File: config.mk
export PLATFORM = ihp-sg13g2
export DESIGN_NAME = mem_stage
export DESIGN_NICKNAME = d
export VERILOG_FILES = /design/src/rtl/mem_stage.sv
export SDC_FILE = /design/constraint.sdc
export NUM_CORES = 1
export LEC_CHECK = 0
export ABC_AREA = 1
export BUFFER_PORTS_ARGS = -buffer_cell sg13g2_buf_4
export CAP_MARGIN = 20
export CORE_AREA = 18 18 216 219
export DETAILED_ROUTE_END_ITERATION = 10
export DIE_AREA = 0 0 234 237
export PLACE_DENSITY_LB_ADDON = 0.15
export SLEW_MARGIN = 20
export SYNTH_ARGS = -nofsm -noshare
export SYNTH_HDL_FRONTEND = slang
export SYNTH_SLANG_ARGS = --single-unit
File: constraint.sdc
create_clock -name clk -period 1 [get_ports clk]
set_input_delay 0.15 -clock clk [delete_from_list [all_inputs] [get_ports clk]]
set_output_delay 0.15 -clock clk [all_outputs]
set_load 0.01 [all_outputs]
File: src/rtl/mem_stage.sv
// Memory-access stage of the 32-bit pipeline: req/ack data-memory handshake with
// timeout, branch resolution, and the MEM/WB pipeline register.
module mem_stage #(
    parameter int unsigned TIMEOUT = 15
) (
    input  logic        clk,
    input  logic        rst,
    input  logic [1:0]  Mem_WB,
    input  logic        read_En,
    input  logic        write_En,
    input  logic        Mem_Br,
    input  logic        Zero,
    input  logic [31:0] DataAddress,
    input  logic [31:0] WriteData,
    input  logic [4:0]  dest,
    output logic        mem_req,
    output logic        mem_we,
    output logic [31:0] mem_addr,
    output logic [31:0] mem_wdata,
    input  logic [31:0] mem_rdata,
    input  logic        mem_ack,
    output logic        stall,
    output logic        PCSrc,
    output logic [1:0]  WB,
    output logic [31:0] ReadData,
    output logic [31:0] ALUResult,
    output logic [4:0]  Write_Register,
    output logic        RegWrite,
    output logic        mem_err
);

    typedef enum logic [0:0] {
        IDLE   = 1'b0,
        ACCESS = 1'b1
    } state_t;

    localparam logic [7:0] LAST_WAIT = 8'(TIMEOUT - 1);

    state_t      state_r, state_nxt_s;
    logic [7:0]  cnt_r, cnt_nxt_s;
    logic        mem_we_r, mem_we_nxt_s;
    logic [31:0] mem_addr_r, mem_addr_nxt_s;
    logic [31:0] mem_wdata_r, mem_wdata_nxt_s;
    logic [1:0]  lat_wb_r, lat_wb_nxt_s;
    logic [4:0]  lat_dest_r, lat_dest_nxt_s;
    logic [1:0]  wb_r, wb_nxt_s;
    logic [31:0] rdata_r, rdata_nxt_s;
    logic [31:0] alu_r, alu_nxt_s;
    logic [4:0]  wr_r, wr_nxt_s;
    logic        err_r, err_nxt_s;
    logic        access_s, in_access_s, ack_s, timeout_s;

    // A simultaneous read and write is a store; the read request is dropped.
    assign access_s    = read_En | write_En;
    assign in_access_s = (state_r == ACCESS);
    assign ack_s       = in_access_s & mem_ack;
    assign timeout_s   = in_access_s & ~mem_ack & (cnt_r == LAST_WAIT);

    // Next-state and next MEM/WB contents; everything holds unless updated.
    always_comb begin
        state_nxt_s     = state_r;
        cnt_nxt_s       = cnt_r;
        mem_we_nxt_s    = mem_we_r;
        mem_addr_nxt_s  = mem_addr_r;
        mem_wdata_nxt_s = mem_wdata_r;
        lat_wb_nxt_s    = lat_wb_r;
        lat_dest_nxt_s  = lat_dest_r;
        wb_nxt_s        = wb_r;
        rdata_nxt_s     = rdata_r;
        alu_nxt_s       = alu_r;
        wr_nxt_s        = wr_r;
        err_nxt_s       = err_r;
        case (state_r)
            IDLE: begin
                if (access_s) begin
                    mem_addr_nxt_s  = DataAddress;
                    mem_wdata_nxt_s = WriteData;
                    mem_we_nxt_s    = write_En;
                    lat_wb_nxt_s    = Mem_WB;
                    lat_dest_nxt_s  = dest;
                    wb_nxt_s        = 2'b00;
                    wr_nxt_s        = 5'd0;
                    alu_nxt_s       = 32'd0;
                    cnt_nxt_s       = 8'd0;
                    state_nxt_s     = ACCESS;
                end else begin
                    wb_nxt_s  = Mem_WB;
                    alu_nxt_s = DataAddress;
                    wr_nxt_s  = dest;
                end
            end
            ACCESS: begin
                if (ack_s) begin
                    if (!mem_we_r) begin
                        rdata_nxt_s = mem_rdata;
                    end else begin
                        rdata_nxt_s = rdata_r;
                    end
                    wb_nxt_s    = lat_wb_r;
                    alu_nxt_s   = mem_addr_r;
                    wr_nxt_s    = lat_dest_r;
                    state_nxt_s = IDLE;
                end else if (timeout_s) begin
                    // Aborted access retires with write-back disabled.
                    wb_nxt_s    = 2'b00;
                    rdata_nxt_s = 32'd0;
                    alu_nxt_s   = mem_addr_r;
                    wr_nxt_s    = lat_dest_r;
                    err_nxt_s   = 1'b1;
                    state_nxt_s = IDLE;
                end else begin
                    cnt_nxt_s = cnt_r + 8'd1;
                end
            end
            default: begin
                state_nxt_s = IDLE;
            end
        endcase
    end

    // State, latched request and MEM/WB register with synchronous reset.
    always_ff @(posedge clk) begin
        if (rst) begin
            state_r     <= IDLE;
            cnt_r       <= 8'd0;
            mem_we_r    <= 1'b0;
            mem_addr_r  <= 32'd0;
            mem_wdata_r <= 32'd0;
            lat_wb_r    <= 2'b00;
            lat_dest_r  <= 5'd0;
            wb_r        <= 2'b00;
            rdata_r     <= 32'd0;
            alu_r       <= 32'd0;
            wr_r        <= 5'd0;
            err_r       <= 1'b0;
        end else begin
            state_r     <= state_nxt_s;
            cnt_r       <= cnt_nxt_s;
            mem_we_r    <= mem_we_nxt_s;
            mem_addr_r  <= mem_addr_nxt_s;
            mem_wdata_r <= mem_wdata_nxt_s;
            lat_wb_r    <= lat_wb_nxt_s;
            lat_dest_r  <= lat_dest_nxt_s;
            wb_r        <= wb_nxt_s;
            rdata_r     <= rdata_nxt_s;
            alu_r       <= alu_nxt_s;
            wr_r        <= wr_nxt_s;
            err_r       <= err_nxt_s;
        end
    end

    // Stall drops in the completing cycle so EX/MEM advances as MEM/WB captures.
    assign stall          = (~in_access_s & access_s) | (in_access_s & ~ack_s & ~timeout_s);
    assign PCSrc          = Mem_Br & Zero & ~in_access_s;
    assign mem_req        = in_access_s;
    assign mem_we         = mem_we_r;
    assign mem_addr       = mem_addr_r;
    assign mem_wdata      = mem_wdata_r;
    assign WB             = wb_r;
    assign ReadData       = rdata_r;
    assign ALUResult      = alu_r;
    assign Write_Register = wr_r;
    assign RegWrite       = wb_r[1];
    assign mem_err        = err_r;

endmodule

==> reports/metrics.cfg, run 1 <==
[run_status]
status = complete, but fails checks
violations = max-fanout violations, negative setup slack

[pwr]
power_leakage_nw = 1250
switchingPower_mw = 3.32
p_sw_share_pct = 18.1
clkPwrFrac_pct = 37.5
powerDensity_nw_per_um2 = 820
seq_power_share_pct = 49.1
ir_worst_vdd_v = 0.0201
pwr-share-comb_pct = 13.4
cell_internal_pwr_mw = 15.0

[cells_and_area]
diodes = 0
final_cell_mix = buf_4, tiehi, dfrbpq_1
synthToLayoutAreaGrowth_pct = 75.8
final_common_cell = buf_4
finalNonFillerCells = 1403
fillers = 2080
nNetsFinal = 1508
layout-drive-gt1-share_pct = 30.4

[clock_tree]
cts_tree = built
clk_latency_ns = 0.37
clk_pin_slew_ns = 0.02
numCtsBuffers = 49
clockBufferDepth = 3
htreeDepth = 5
cts.sinks = 153
root_buffer = buf_8

[logic_synthesis]
synth_area_per_cell_um2 = 16.8
netlist_top_cells_area = dfrbpq_1, a21oi_1, o21ai_1
synth_top_area_share_pct = 58.9
synth_seq_cells = 153
synthCells = 756
syn_area_um2 = 12700
yosysSeqAreaShare_pct = 58.9
yosys_warnings = 1
yosysTopAreaCell = dfrbpq_1
synth_cell_type_count = 26

[job]
maxCapViolations = 0

[detailed_routing]
firstDrtPassIters = 4
drt_iter0_markers = 271
drc_errors = 0
wl_um = 33700
vias = 6888
vias_per_cell = 4.91
wl_per_cell_um = 24.0
drtAntennaViolNets = 0

[floorplan]
rows = 52
io_pins = 251
nWellTaps = 0
die-area_um2 = 55500
initial_core_util_pct = 32.7
die_h_um = 237
core_um2 = 38900
die_x_um = 234

[setup_path]
arrival_ns = 1.07
path_cells = nor2_2 -> nand2_2 -> nor2_2 -> buf_1 -> a21oi_2 -> buf_8 -> buf_8
crit_path_end_kind = output port
startpoint = cnt_r[5]
cp_top_family = buffers and inverters
r2r_cells = 11
cp.depth = 7
path_buf_inv = 3
cp_slowest_cell = dfrbpq_2
cp.required_ns = 0.85
cpPeakStageDelay_ns = 0.19
worstPathMaxFanout = 2
start_kind = flop
crit-reg2reg-launch = cnt_r[5]
path_class = reg -> out

[timing]
fin_crit_sh_pct = 122
tightest_slew_ns = 0.230
timing.final.ws_setup_ns = -0.224
fmax_ghz = 0.817
maxSlewViolCount = 0
rsz0062_at_grt = yes
drv_fanout = 1
fin_crit_ns = 1.22
skew_ns = 0.00594
relSlewSlack_pct = 90.8
setup_viol_count_final = 77
tns_ns = -5.81
hold_violations = 0

[global_routing]
grt-ovfl-total = 0
grt_pass1_wl_um = 51000
grt_start_max_net_pins = 17
antenna_found_initial = 0
grt.total_usage_pct = 7.99
grt_pass1_vias = 7417

[placed_design]
dp_hpwl_um = 26000
io_buffers = 250
dpl.cell_count = 1233
place_congestion = 0.547

[worst_hold_path]
hold_depth = 4
hold_start = rst
hp-class = in -> reg

-- worst reg2reg max path: stages, from the launching register on --
cell	delay [ns]
dfrbpq_2	0.19
nor2_2	0.08
nand2_2	0.06
nor2_2	0.07
buf_1	0.10
nand2_2	0.06
nand2_2	0.07
buf_8	0.10
inv_8	0.04
buf_1	0.09
a21oi_1	0.09
nor2_1	0.05
-- registers in the layout, summed over array words and instances, names as in the netlist, 5 cells and up --
signal,cells
ALUResult,32
ReadData,32
Write_Register,5
cnt_r,8
lat_dest_r,5
mem_addr,32
mem_wdata,32
-- metrics by stage --
step	power [mW]	utilization [%]	setup slack, ns	hold WS (ns)	instance area (µm²)
6_report	18.4	57.6	-0.224	0.0350	22400
5_1_grt	19.0	57.6	-0.301	0.0305	22400
4_1_cts	18.4	56.7	-0.249	0.0109	22000
3_5_place_dp	11.1	47.8	-0.113	0.289	18600
3_3_place_gp	11.1	47.8	-0.0741	0.292	18600
2_1_floorplan	9.80	-	0.0281	0.249	13800
-- per-layer routing --
layer,global-route usage (%),vias to the layer above,wire [µm]
Metal1,-,3793,-
Metal4,0,0,364
Metal3,13.0,68,15300
Metal2,19.6,3027,18000
Metal5,0,-,0
-- synth_stat cells, drive strengths merged --
master,count
nor2,124
buf,62
tiehi,1
nand4,1
inv,85
nand2b,3
nand2,22
nor2b,4
nor3,2
a22oi,39
o21ai,106
a21oi,152
nand3,1
and3,1
dfrbpq,153
-- cells by family (layout without fill, tap and decap cells) --
logic type	count (synthesis)	in the layout	synth area share, %
compound gates	297	297	21.9
buf+inv	147	642	9.58
flops	153	153	58.9
other cells	1	153	0.0570
simple gates	158	158	9.57
-- timing repair --
action,4_1_cts,5_1_grt
hold buffers,104,0
gates resized for setup,25,33
hold endpoints to repair,109,0
setup buffers,13,6
pin swaps,2,11
endpoints found under the setup margin,98,114
cloned,0,0
-- area by class of cell --
type	count	area (µm²)	share of cell area (%)
multi-input cells	455	4050	18.1
flip-flops and latches	153	7500	33.5
repair buffers	501	7690	34.4
inverters	85	486	2.17
clock inverters	7	38.1	0.170
clock buffers	49	1500	6.72
tie cells	153	1110	4.96
-- worst paths after layout --
path | end | slack (ns)
max | stall | -0.22
min | cnt_r[5] | 0.03
max reg2reg | ReadData[19] | -0.12
min reg2reg | mem_err | 0.31
-- power by group through the flow --
stage / Clock (mW) / Sequential, mW / Combinational [mW]
2_1_floorplan: 0 / 9.10 / 0.709
3_3_place_gp: 0 / 9.07 / 2.00
3_5_place_dp: 0 / 9.08 / 2.02
4_1_cts: 7.03 / 9.01 / 2.35
5_1_grt: 7.33 / 9.04 / 2.66
6_report: 6.89 / 9.01 / 2.46
Power figures use the tool's default switching activity.
==> inputs of run 2 (changes only) <==
--- a/config.mk
+++ b/config.mk
@@ -9,6 +9,7 @@
 export BUFFER_PORTS_ARGS = -buffer_cell sg13g2_buf_4
 export CAP_MARGIN = 20
 export CORE_AREA = 18 18 216 219
+export CTS_BUF_LIST = sg13g2_buf_2
 export DETAILED_ROUTE_END_ITERATION = 10
 export DIE_AREA = 0 0 234 237
 export PLACE_DENSITY_LB_ADDON = 0.15
==> run 2 against run 1 <==
Effect of this change: the run still ends with max-fanout violations, negative setup slack unresolved; sequential share of layout area decreased by 0.29 points; routed wire length increased by 4.8%; register-to-register slack got worse by 0.07 ns; die area unchanged; sequential cell count unchanged; clock-buffer cell count unchanged; global-route usage about the same; total power decreased by 22%; critical path depth increased by 1; critical path type unchanged; critical endpoint unchanged; highest routed layer is now Metal5.
==> reports/metrics.cfg, run 2 (synthesis gave the netlist of run 1 again) <==
[run_status]
status = complete, but fails checks
violations = max-fanout violations, negative setup slack

[cells_and_area]
fillers = 2048  ; -1.5%
layout-drive-gt1-share_pct = 47.3  ; +17 points
fin_area_um2 = 23100  ; +3.3%
final_common_cell = buf_4
synthToLayoutAreaGrowth_pct = 81.7
post-route-util_pct = 59.5  ; +1.9 points
diodes = 0  ; unchanged
nNetsFinal = 1537  ; +1.9%
final_cell_mix = buf_4, tiehi, o21ai_1, dlygate4sd3_1, dfrbpq_2

[detailed_routing]
wl_um = 35300  ; +4.8%
drtAntennaViolNets = 0  ; unchanged
wl_metal4_um = 283  ; -22%
drt_iter0_markers = 282  ; +4.1%
wl_per_cell_um = 24.6  ; +2.6%
firstDrtPassIters = 4  ; unchanged
vias_per_cell = 4.91  ; about the same
metal3WireLength_um = 15600  ; +2.3%
vias = 7024  ; +2.0%
drt-metal2-wl_um = 19300  ; +7.3%
drc_errors = 0  ; unchanged

[clock_tree]
clk_latency_ns = 0.44  ; +0.07 ns
clk_pin_slew_ns = 0.06  ; +0.04 ns
htreeDepth = 5  ; unchanged
cts.sinks = 153  ; unchanged
root_buffer = buf_2
clockBufferDepth = 3  ; unchanged
numCtsBuffers = 49  ; unchanged
cts_tree = built

[floorplan]
nWellTaps = 0  ; unchanged
initial_core_util_pct = 32.7  ; unchanged
die-area_um2 = 55500  ; unchanged
rows = 52  ; unchanged
die_x_um = 234  ; unchanged
die_h_um = 237  ; unchanged
io_pins = 251  ; unchanged
core_um2 = 38900  ; unchanged

[placed_design]
io_buffers = 250  ; unchanged
place_congestion = 0.547  ; unchanged
place_area_um2 = 18600  ; unchanged
dp_hpwl_um = 26000  ; unchanged
post-place-ws_ns = -0.113  ; unchanged

[pwr]
power_leakage_nw = 1210  ; -3.0%
ir_worst_vdd_v = 0.0196  ; -2.7%
cell_internal_pwr_mw = 11.5  ; -24%
clkPwrFrac_pct = 17.5  ; -20 points
seq_power_share_pct = 62.9  ; +14 points
switchingPower_mw = 2.86  ; -14%
p_sw_share_pct = 19.9  ; +1.9 points
powerDensity_nw_per_um2 = 621  ; -24%
fin_total_pwr_mw = 14.4  ; -22%
pwr-share-comb_pct = 19.6  ; +6.2 points

[timing]
hold_violations = 0  ; unchanged
skew_ns = 0.0219  ; +0.0159 ns
setup_viol_count_final = 84  ; +9.1%
maxSlewViolCount = 0  ; unchanged
fin_crit_ns = 1.31  ; +0.0823 ns
timing.final.ws_setup_ns = -0.306  ; -0.0823 ns
rsz0062_at_grt = yes
fmax_ghz = 0.766  ; -6.3%
drv_fanout = 1  ; unchanged
fin_crit_sh_pct = 131  ; +8.2 points
relSlewSlack_pct = 89.1  ; -1.8 points
tightest_slew_ns = 0.275  ; +0.0447 ns

[global_routing]
grt-ovfl-total = 0  ; unchanged
grt.total_usage_pct = 8.00  ; +0.017 points
grt_pass1_wl_um = 51100  ; +0.18%
grt_start_max_net_pins = 17  ; unchanged
antenna_found_initial = 1  ; +1
grt_pass1_vias = 7421  ; +0.054%

[job]
maxCapViolations = 0  ; unchanged

[setup_path]
cpPeakStageDelay_ns = 0.20  ; about the same
worstPathMaxFanout = 2  ; unchanged
path_cells = nand2_2 -> inv_2 -> nand2_2 -> nor2_2 -> buf_1 -> a21oi_2 -> buf_8 -> buf_8
cp_slowest_cell = dfrbpq_1
cp.required_ns = 0.85  ; about the same
crit_path_end_kind = output port
path_class = reg -> out
start_kind = flop
arrival_ns = 1.16  ; +0.09 ns

[worst_hold_path]
hp-class = in -> reg

[run 2: changes by cell type in the layout (fill, tap and decap cells not counted), sizes merged]
cell         delta
buf            +27
dlygate4sd3     +2
[run 2: layer usage]
layer / vias to the layer above / share of wire [%] / GRT usage, %
Metal5: - / 0.043 / 0
Metal4: 2 / 0.80 / 0
Metal3: 47 / 44 / 13.3
Metal2: 3143 / 55 / 19.4
Metal1: 3832 / - / -
[run 2: path summary, 6_finish.rpt]
kind / from / endpoint / slack [ns] / depth (start not counted)
worst max register to register: cnt_r[3] / ReadData[15] / -0.19 / 13
worst max-delay path: cnt_r[3] / stall / -0.31 / 8
worst min register to register: mem_err / mem_err / 0.31 / 2
worst min-delay path: read_En / mem_addr[5] / 0.12 / 5
[run 2: repair_timing]
item | in CTS | in global routing
gates resized for setup | 26 | 341
hold buffers | 106 | 0
pin swaps | 5 | 61
setup buffers | 11 | 34
hold endpoints to repair | 148 | 0
cloned | 0 | 0
setup endpoints to repair | 132 | 239
[run 2: power by group through the flow]
stage	clock network [mW]	logic, mW	registers [mW]
4_1_cts	2.63	2.35	8.93
3_3_place_gp	0	2.00	9.07
2_1_floorplan	0	0.709	9.10
6_report	2.52	2.82	9.03
5_1_grt	2.93	3.03	9.04
3_5_place_dp	0	2.02	9.08
[run 2: area by class of cell]
class | count | area, µm² | share of cell area (%)
clock inverter | 7 | 38.1 | 0.165
sequential | 153 | 7690 | 33.2
timing repair buffer | 530 | 8670 | 37.5
inverter | 85 | 506 | 2.19
clock buffer | 49 | 445 | 1.92
tie | 153 | 1110 | 4.80
multi-input combinational | 455 | 4660 | 20.2
[run 2: critical path, delay by kind of cell (launching register included)]
family	cells	cell delay (ns)
AO/OA/AOI/OAI	1	0.07
AND/OR/NAND/NOR	3	0.18
buffers and inverters	4	0.27
flip-flops	1	0.20
[run 2: through the flow]
step / hold slack (ns) / instances / setup TNS [ns]
floorplan: 0.249 / 908 / 0
finish: 0.118 / 1432 / -10.43
global placement: 0.292 / 1231 / -3.05
detailed placement: 0.289 / 1233 / -5.52
CTS: 0.0688 / 1402 / -7.25
global route: 0.0612 / 1432 / -18.80
==> inputs of run 3 (changes only) <==
--- a/config.mk
+++ b/config.mk
@@ -5,14 +5,14 @@
 export SDC_FILE = /design/constraint.sdc
 export NUM_CORES = 1
 export LEC_CHECK = 0
-export ABC_AREA = 1
 export BUFFER_PORTS_ARGS = -buffer_cell sg13g2_buf_4
 export CAP_MARGIN = 20
-export CORE_AREA = 18 18 216 219
+export CORE_AREA = 18 18 222 225
 export CTS_BUF_LIST = sg13g2_buf_2
 export DETAILED_ROUTE_END_ITERATION = 10
-export DIE_AREA = 0 0 234 237
+export DIE_AREA = 0 0 240 243
 export PLACE_DENSITY_LB_ADDON = 0.15
+export REMOVE_ABC_BUFFERS = 1
 export SLEW_MARGIN = 20
 export SYNTH_ARGS = -nofsm -noshare
 export SYNTH_HDL_FRONTEND = slang
==> run 3 against run 2 <==
Effect of this change: the flow still finishes with violations (max-fanout violations, negative setup slack); maximum frequency down 7.0%; sequential share of layout area down 0.68 points; sequential power down 1%; non-clock buffer count rose by 38; synthesized cell count fell by 0.13%; sequential cell count stayed put; synthesized area up 6.3%; clock power about the same; largest cell class unchanged; hold slack got worse by 0.044 ns.
==> reports/metrics.cfg, run 3 <==
[logic_synthesis]
yosysSeqAreaShare_pct = 55.4  ; -3.5 points
syn_area_um2 = 13500  ; +6.3%
synth_cell_type_count = 32  ; +23%
synth-main-ff-cell = dfrbpq_1
yosysTopAreaCell = dfrbpq_1
synth.most_common_cell = dfrbpq_1
netlist_top_cells_area = dfrbpq_1, nand2_1, a21oi_1
yosys_warnings = 1  ; unchanged
synthTopCellsByCount = dfrbpq_1, nand2_1, a21oi_1
synth_top_area_share_pct = 55.4  ; -3.5 points
synthCells = 755  ; -0.13%
synth_seq_cells = 153  ; unchanged
synth_area_per_cell_um2 = 17.9  ; +6.4%

[setup_path]
startpoint = cnt_r[1]
r2r_cells = 7  ; -6
crit_path_end = stall
start_kind = flop
cp.required_ns = 0.85  ; about the same
arrival_ns = 1.25  ; +0.09 ns
worstPathMaxFanout = 2  ; unchanged
crit_path_end_kind = output port
rr_endpoint = ReadData[25]
rrSetupSlack_ns = -0.17  ; +0.02 ns
path_class = reg -> out
crit-reg2reg-launch = cnt_r[0]

[cells_and_area]
final_common_cell = buf_4
layout-drive-gt1-share_pct = 45.0  ; -2.3 points
fillers = 2232  ; +9.0%
diodes = 0  ; unchanged
synthToLayoutAreaGrowth_pct = 74.8
final_cell_mix = buf_4, tiehi, dfrbpq_2
nNetsFinal = 1556  ; +1.2%
fin_area_um2 = 23600  ; +2.2%

[clock_tree]
numCtsBuffers = 49  ; unchanged
clk_latency_ns = 0.44  ; about the same
cts_tree = built
clk_pin_slew_ns = 0.06  ; about the same
clockBufferDepth = 3  ; unchanged
htreeDepth = 5  ; unchanged
root_buffer = buf_2
cts.sinks = 153  ; unchanged

[worst_hold_path]
hp-class = in -> reg

[timing]
maxSlewViolCount = 0  ; unchanged
skew_ns = 0.0147  ; -0.00719 ns
tns_ns = -12.31  ; -1.88 ns
fin_crit_ns = 1.40  ; +0.0984 ns
tightest_slew_ns = 0.260  ; -0.0148 ns
setup_viol_count_final = 139  ; +65%
hold_violations = 0  ; unchanged
fmax_ghz = 0.712  ; -7.0%
rsz0062_at_grt = yes
relSlewSlack_pct = 89.6  ; +0.59 points
timing.final.ws_setup_ns = -0.405  ; -0.0984 ns
drv_fanout = 1  ; unchanged
fin_crit_sh_pct = 140  ; +9.8 points

[job]
maxCapViolations = 0  ; unchanged

[global_routing]
grt-ovfl-total = 0  ; unchanged
grt_pass1_wl_um = 56100  ; +9.9%
grt_pass1_vias = 7849  ; +5.8%
grt.total_usage_pct = 8.39  ; +0.38 points
grt_start_max_net_pins = 17  ; unchanged
antenna_found_initial = 0  ; -1

[detailed_routing]
metal3WireLength_um = 16300  ; +4.5%
firstDrtPassIters = 4  ; unchanged
drc_errors = 0  ; unchanged
wl_metal4_um = 607  ; +110%
wl_per_cell_um = 26.4  ; +7.0%
drt_iter0_markers = 308  ; +9.2%
drt-metal2-wl_um = 21300  ; +10%
vias = 7484  ; +6.5%
vias_per_cell = 5.16  ; +5.2%
wl_um = 38200  ; +8.4%
drtAntennaViolNets = 0  ; unchanged

[floorplan]
die-area_um2 = 58300  ; +5.2%
die_x_um = 240  ; +2.6%
die_h_um = 243  ; +2.5%
rows = 54  ; +3.8%
nWellTaps = 0  ; unchanged
core_um2 = 41500  ; +6.9%
io_pins = 251  ; unchanged
initial_core_util_pct = 32.6  ; -0.19 points

[pwr]
ir_worst_vdd_v = 0.0192  ; -1.8%
powerDensity_nw_per_um2 = 591  ; -4.8%
fin_total_pwr_mw = 14.0  ; -2.7%
power_leakage_nw = 1340  ; +11%

[placed_design]
place_area_um2 = 19300  ; +4.1%
dp_hpwl_um = 28300  ; +9.0%
io_buffers = 250  ; unchanged
post-place-ws_ns = -0.231  ; -0.118 ns
place_congestion = 0.554  ; +1.3%

[run_status]
violations = max-fanout violations, negative setup slack
status = complete, but fails checks

## run 3: logic make-up after synthesis
kind of cell              Yosys count  synth area share, %
AOI/OAI and AO/OA                 256                 20.6
xor gates and xnor gates            4                0.429
buffers and inverters              84                 7.68
DFF                               153                 55.4
muxes                               1                0.134
other                               1               0.0537
and+or+nand+nor                   256                 15.7
## run 3: how the worst min path moves through the flow
stage / slack, ns / start / endpoint / cells past startpoint
after global placement: 0.28 / mem_wdata[10] / mem_wdata[10] / 2
after detailed placement: 0.29 / lat_wb_r[1] / lat_wb_r[1] / 2
after global routing: 0.006 / read_En / WB[0] / 5
after CTS: 0.02 / mem_ack / cnt_r[0] / 4
after floorplan: 0.20 / rst / ALUResult[11] / 1
final: 0.07 / mem_ack / cnt_r[0] / 4
## run 3: final cells by class
class	instances	area [µm²]	share of cell area [%]
timing repair buffer	568	8940	37.8
tie	153	1110	4.70
clock buffer	49	445	1.88
clock inverter	7	38.1	0.161
multi-input combinational	517	5370	22.7
sequential	153	7700	32.6
inverter	4	34.5	0.146
## run 3: report_power, final
part / switching [mW] / total, mW / internal [mW]
Sequential: 0.161 / 8.90 / 8.74
Clock: 1.54 / 2.53 / 0.989
Combinational: 1.05 / 2.55 / 1.50
Total: 2.75 / 14.0 / 11.2
## run 3: critical path: stages, from the launching register on
cell and delay (ns):
dfrbpq_2 0.20, buf_2 0.07, nand3_1 0.11, buf_2 0.11, nor3_2 0.09, o21ai_1 0.13, buf_4 0.12
## run 3: repair_timing
action                     CTS  global route
pin swaps                   15            86
setup endpoints to repair  132           257
cloned                       0             0
hold buffers               105             0
setup buffers               43            45
resized for setup           56           243
hold endpoints to repair   138             0
## run 3: metal layers
metal	up-vias	share of wire [%]	global-route usage [%]
Metal3	60	43	12.9
Metal4	0	1.6	0
Metal1	4043	-	-
Metal2	3381	56	21.7
Metal5	-	0	0
## run 3: metrics by stage
stage	cells	utilization, %	hold slack, ns
after floorplan	827	-	0.200
after global placement	1227	46.6	0.283
after detailed placement	1228	46.6	0.291
after CTS	1418	53.5	0.0187
after global routing	1451	56.9	0.00620
final	1451	56.9	0.0738
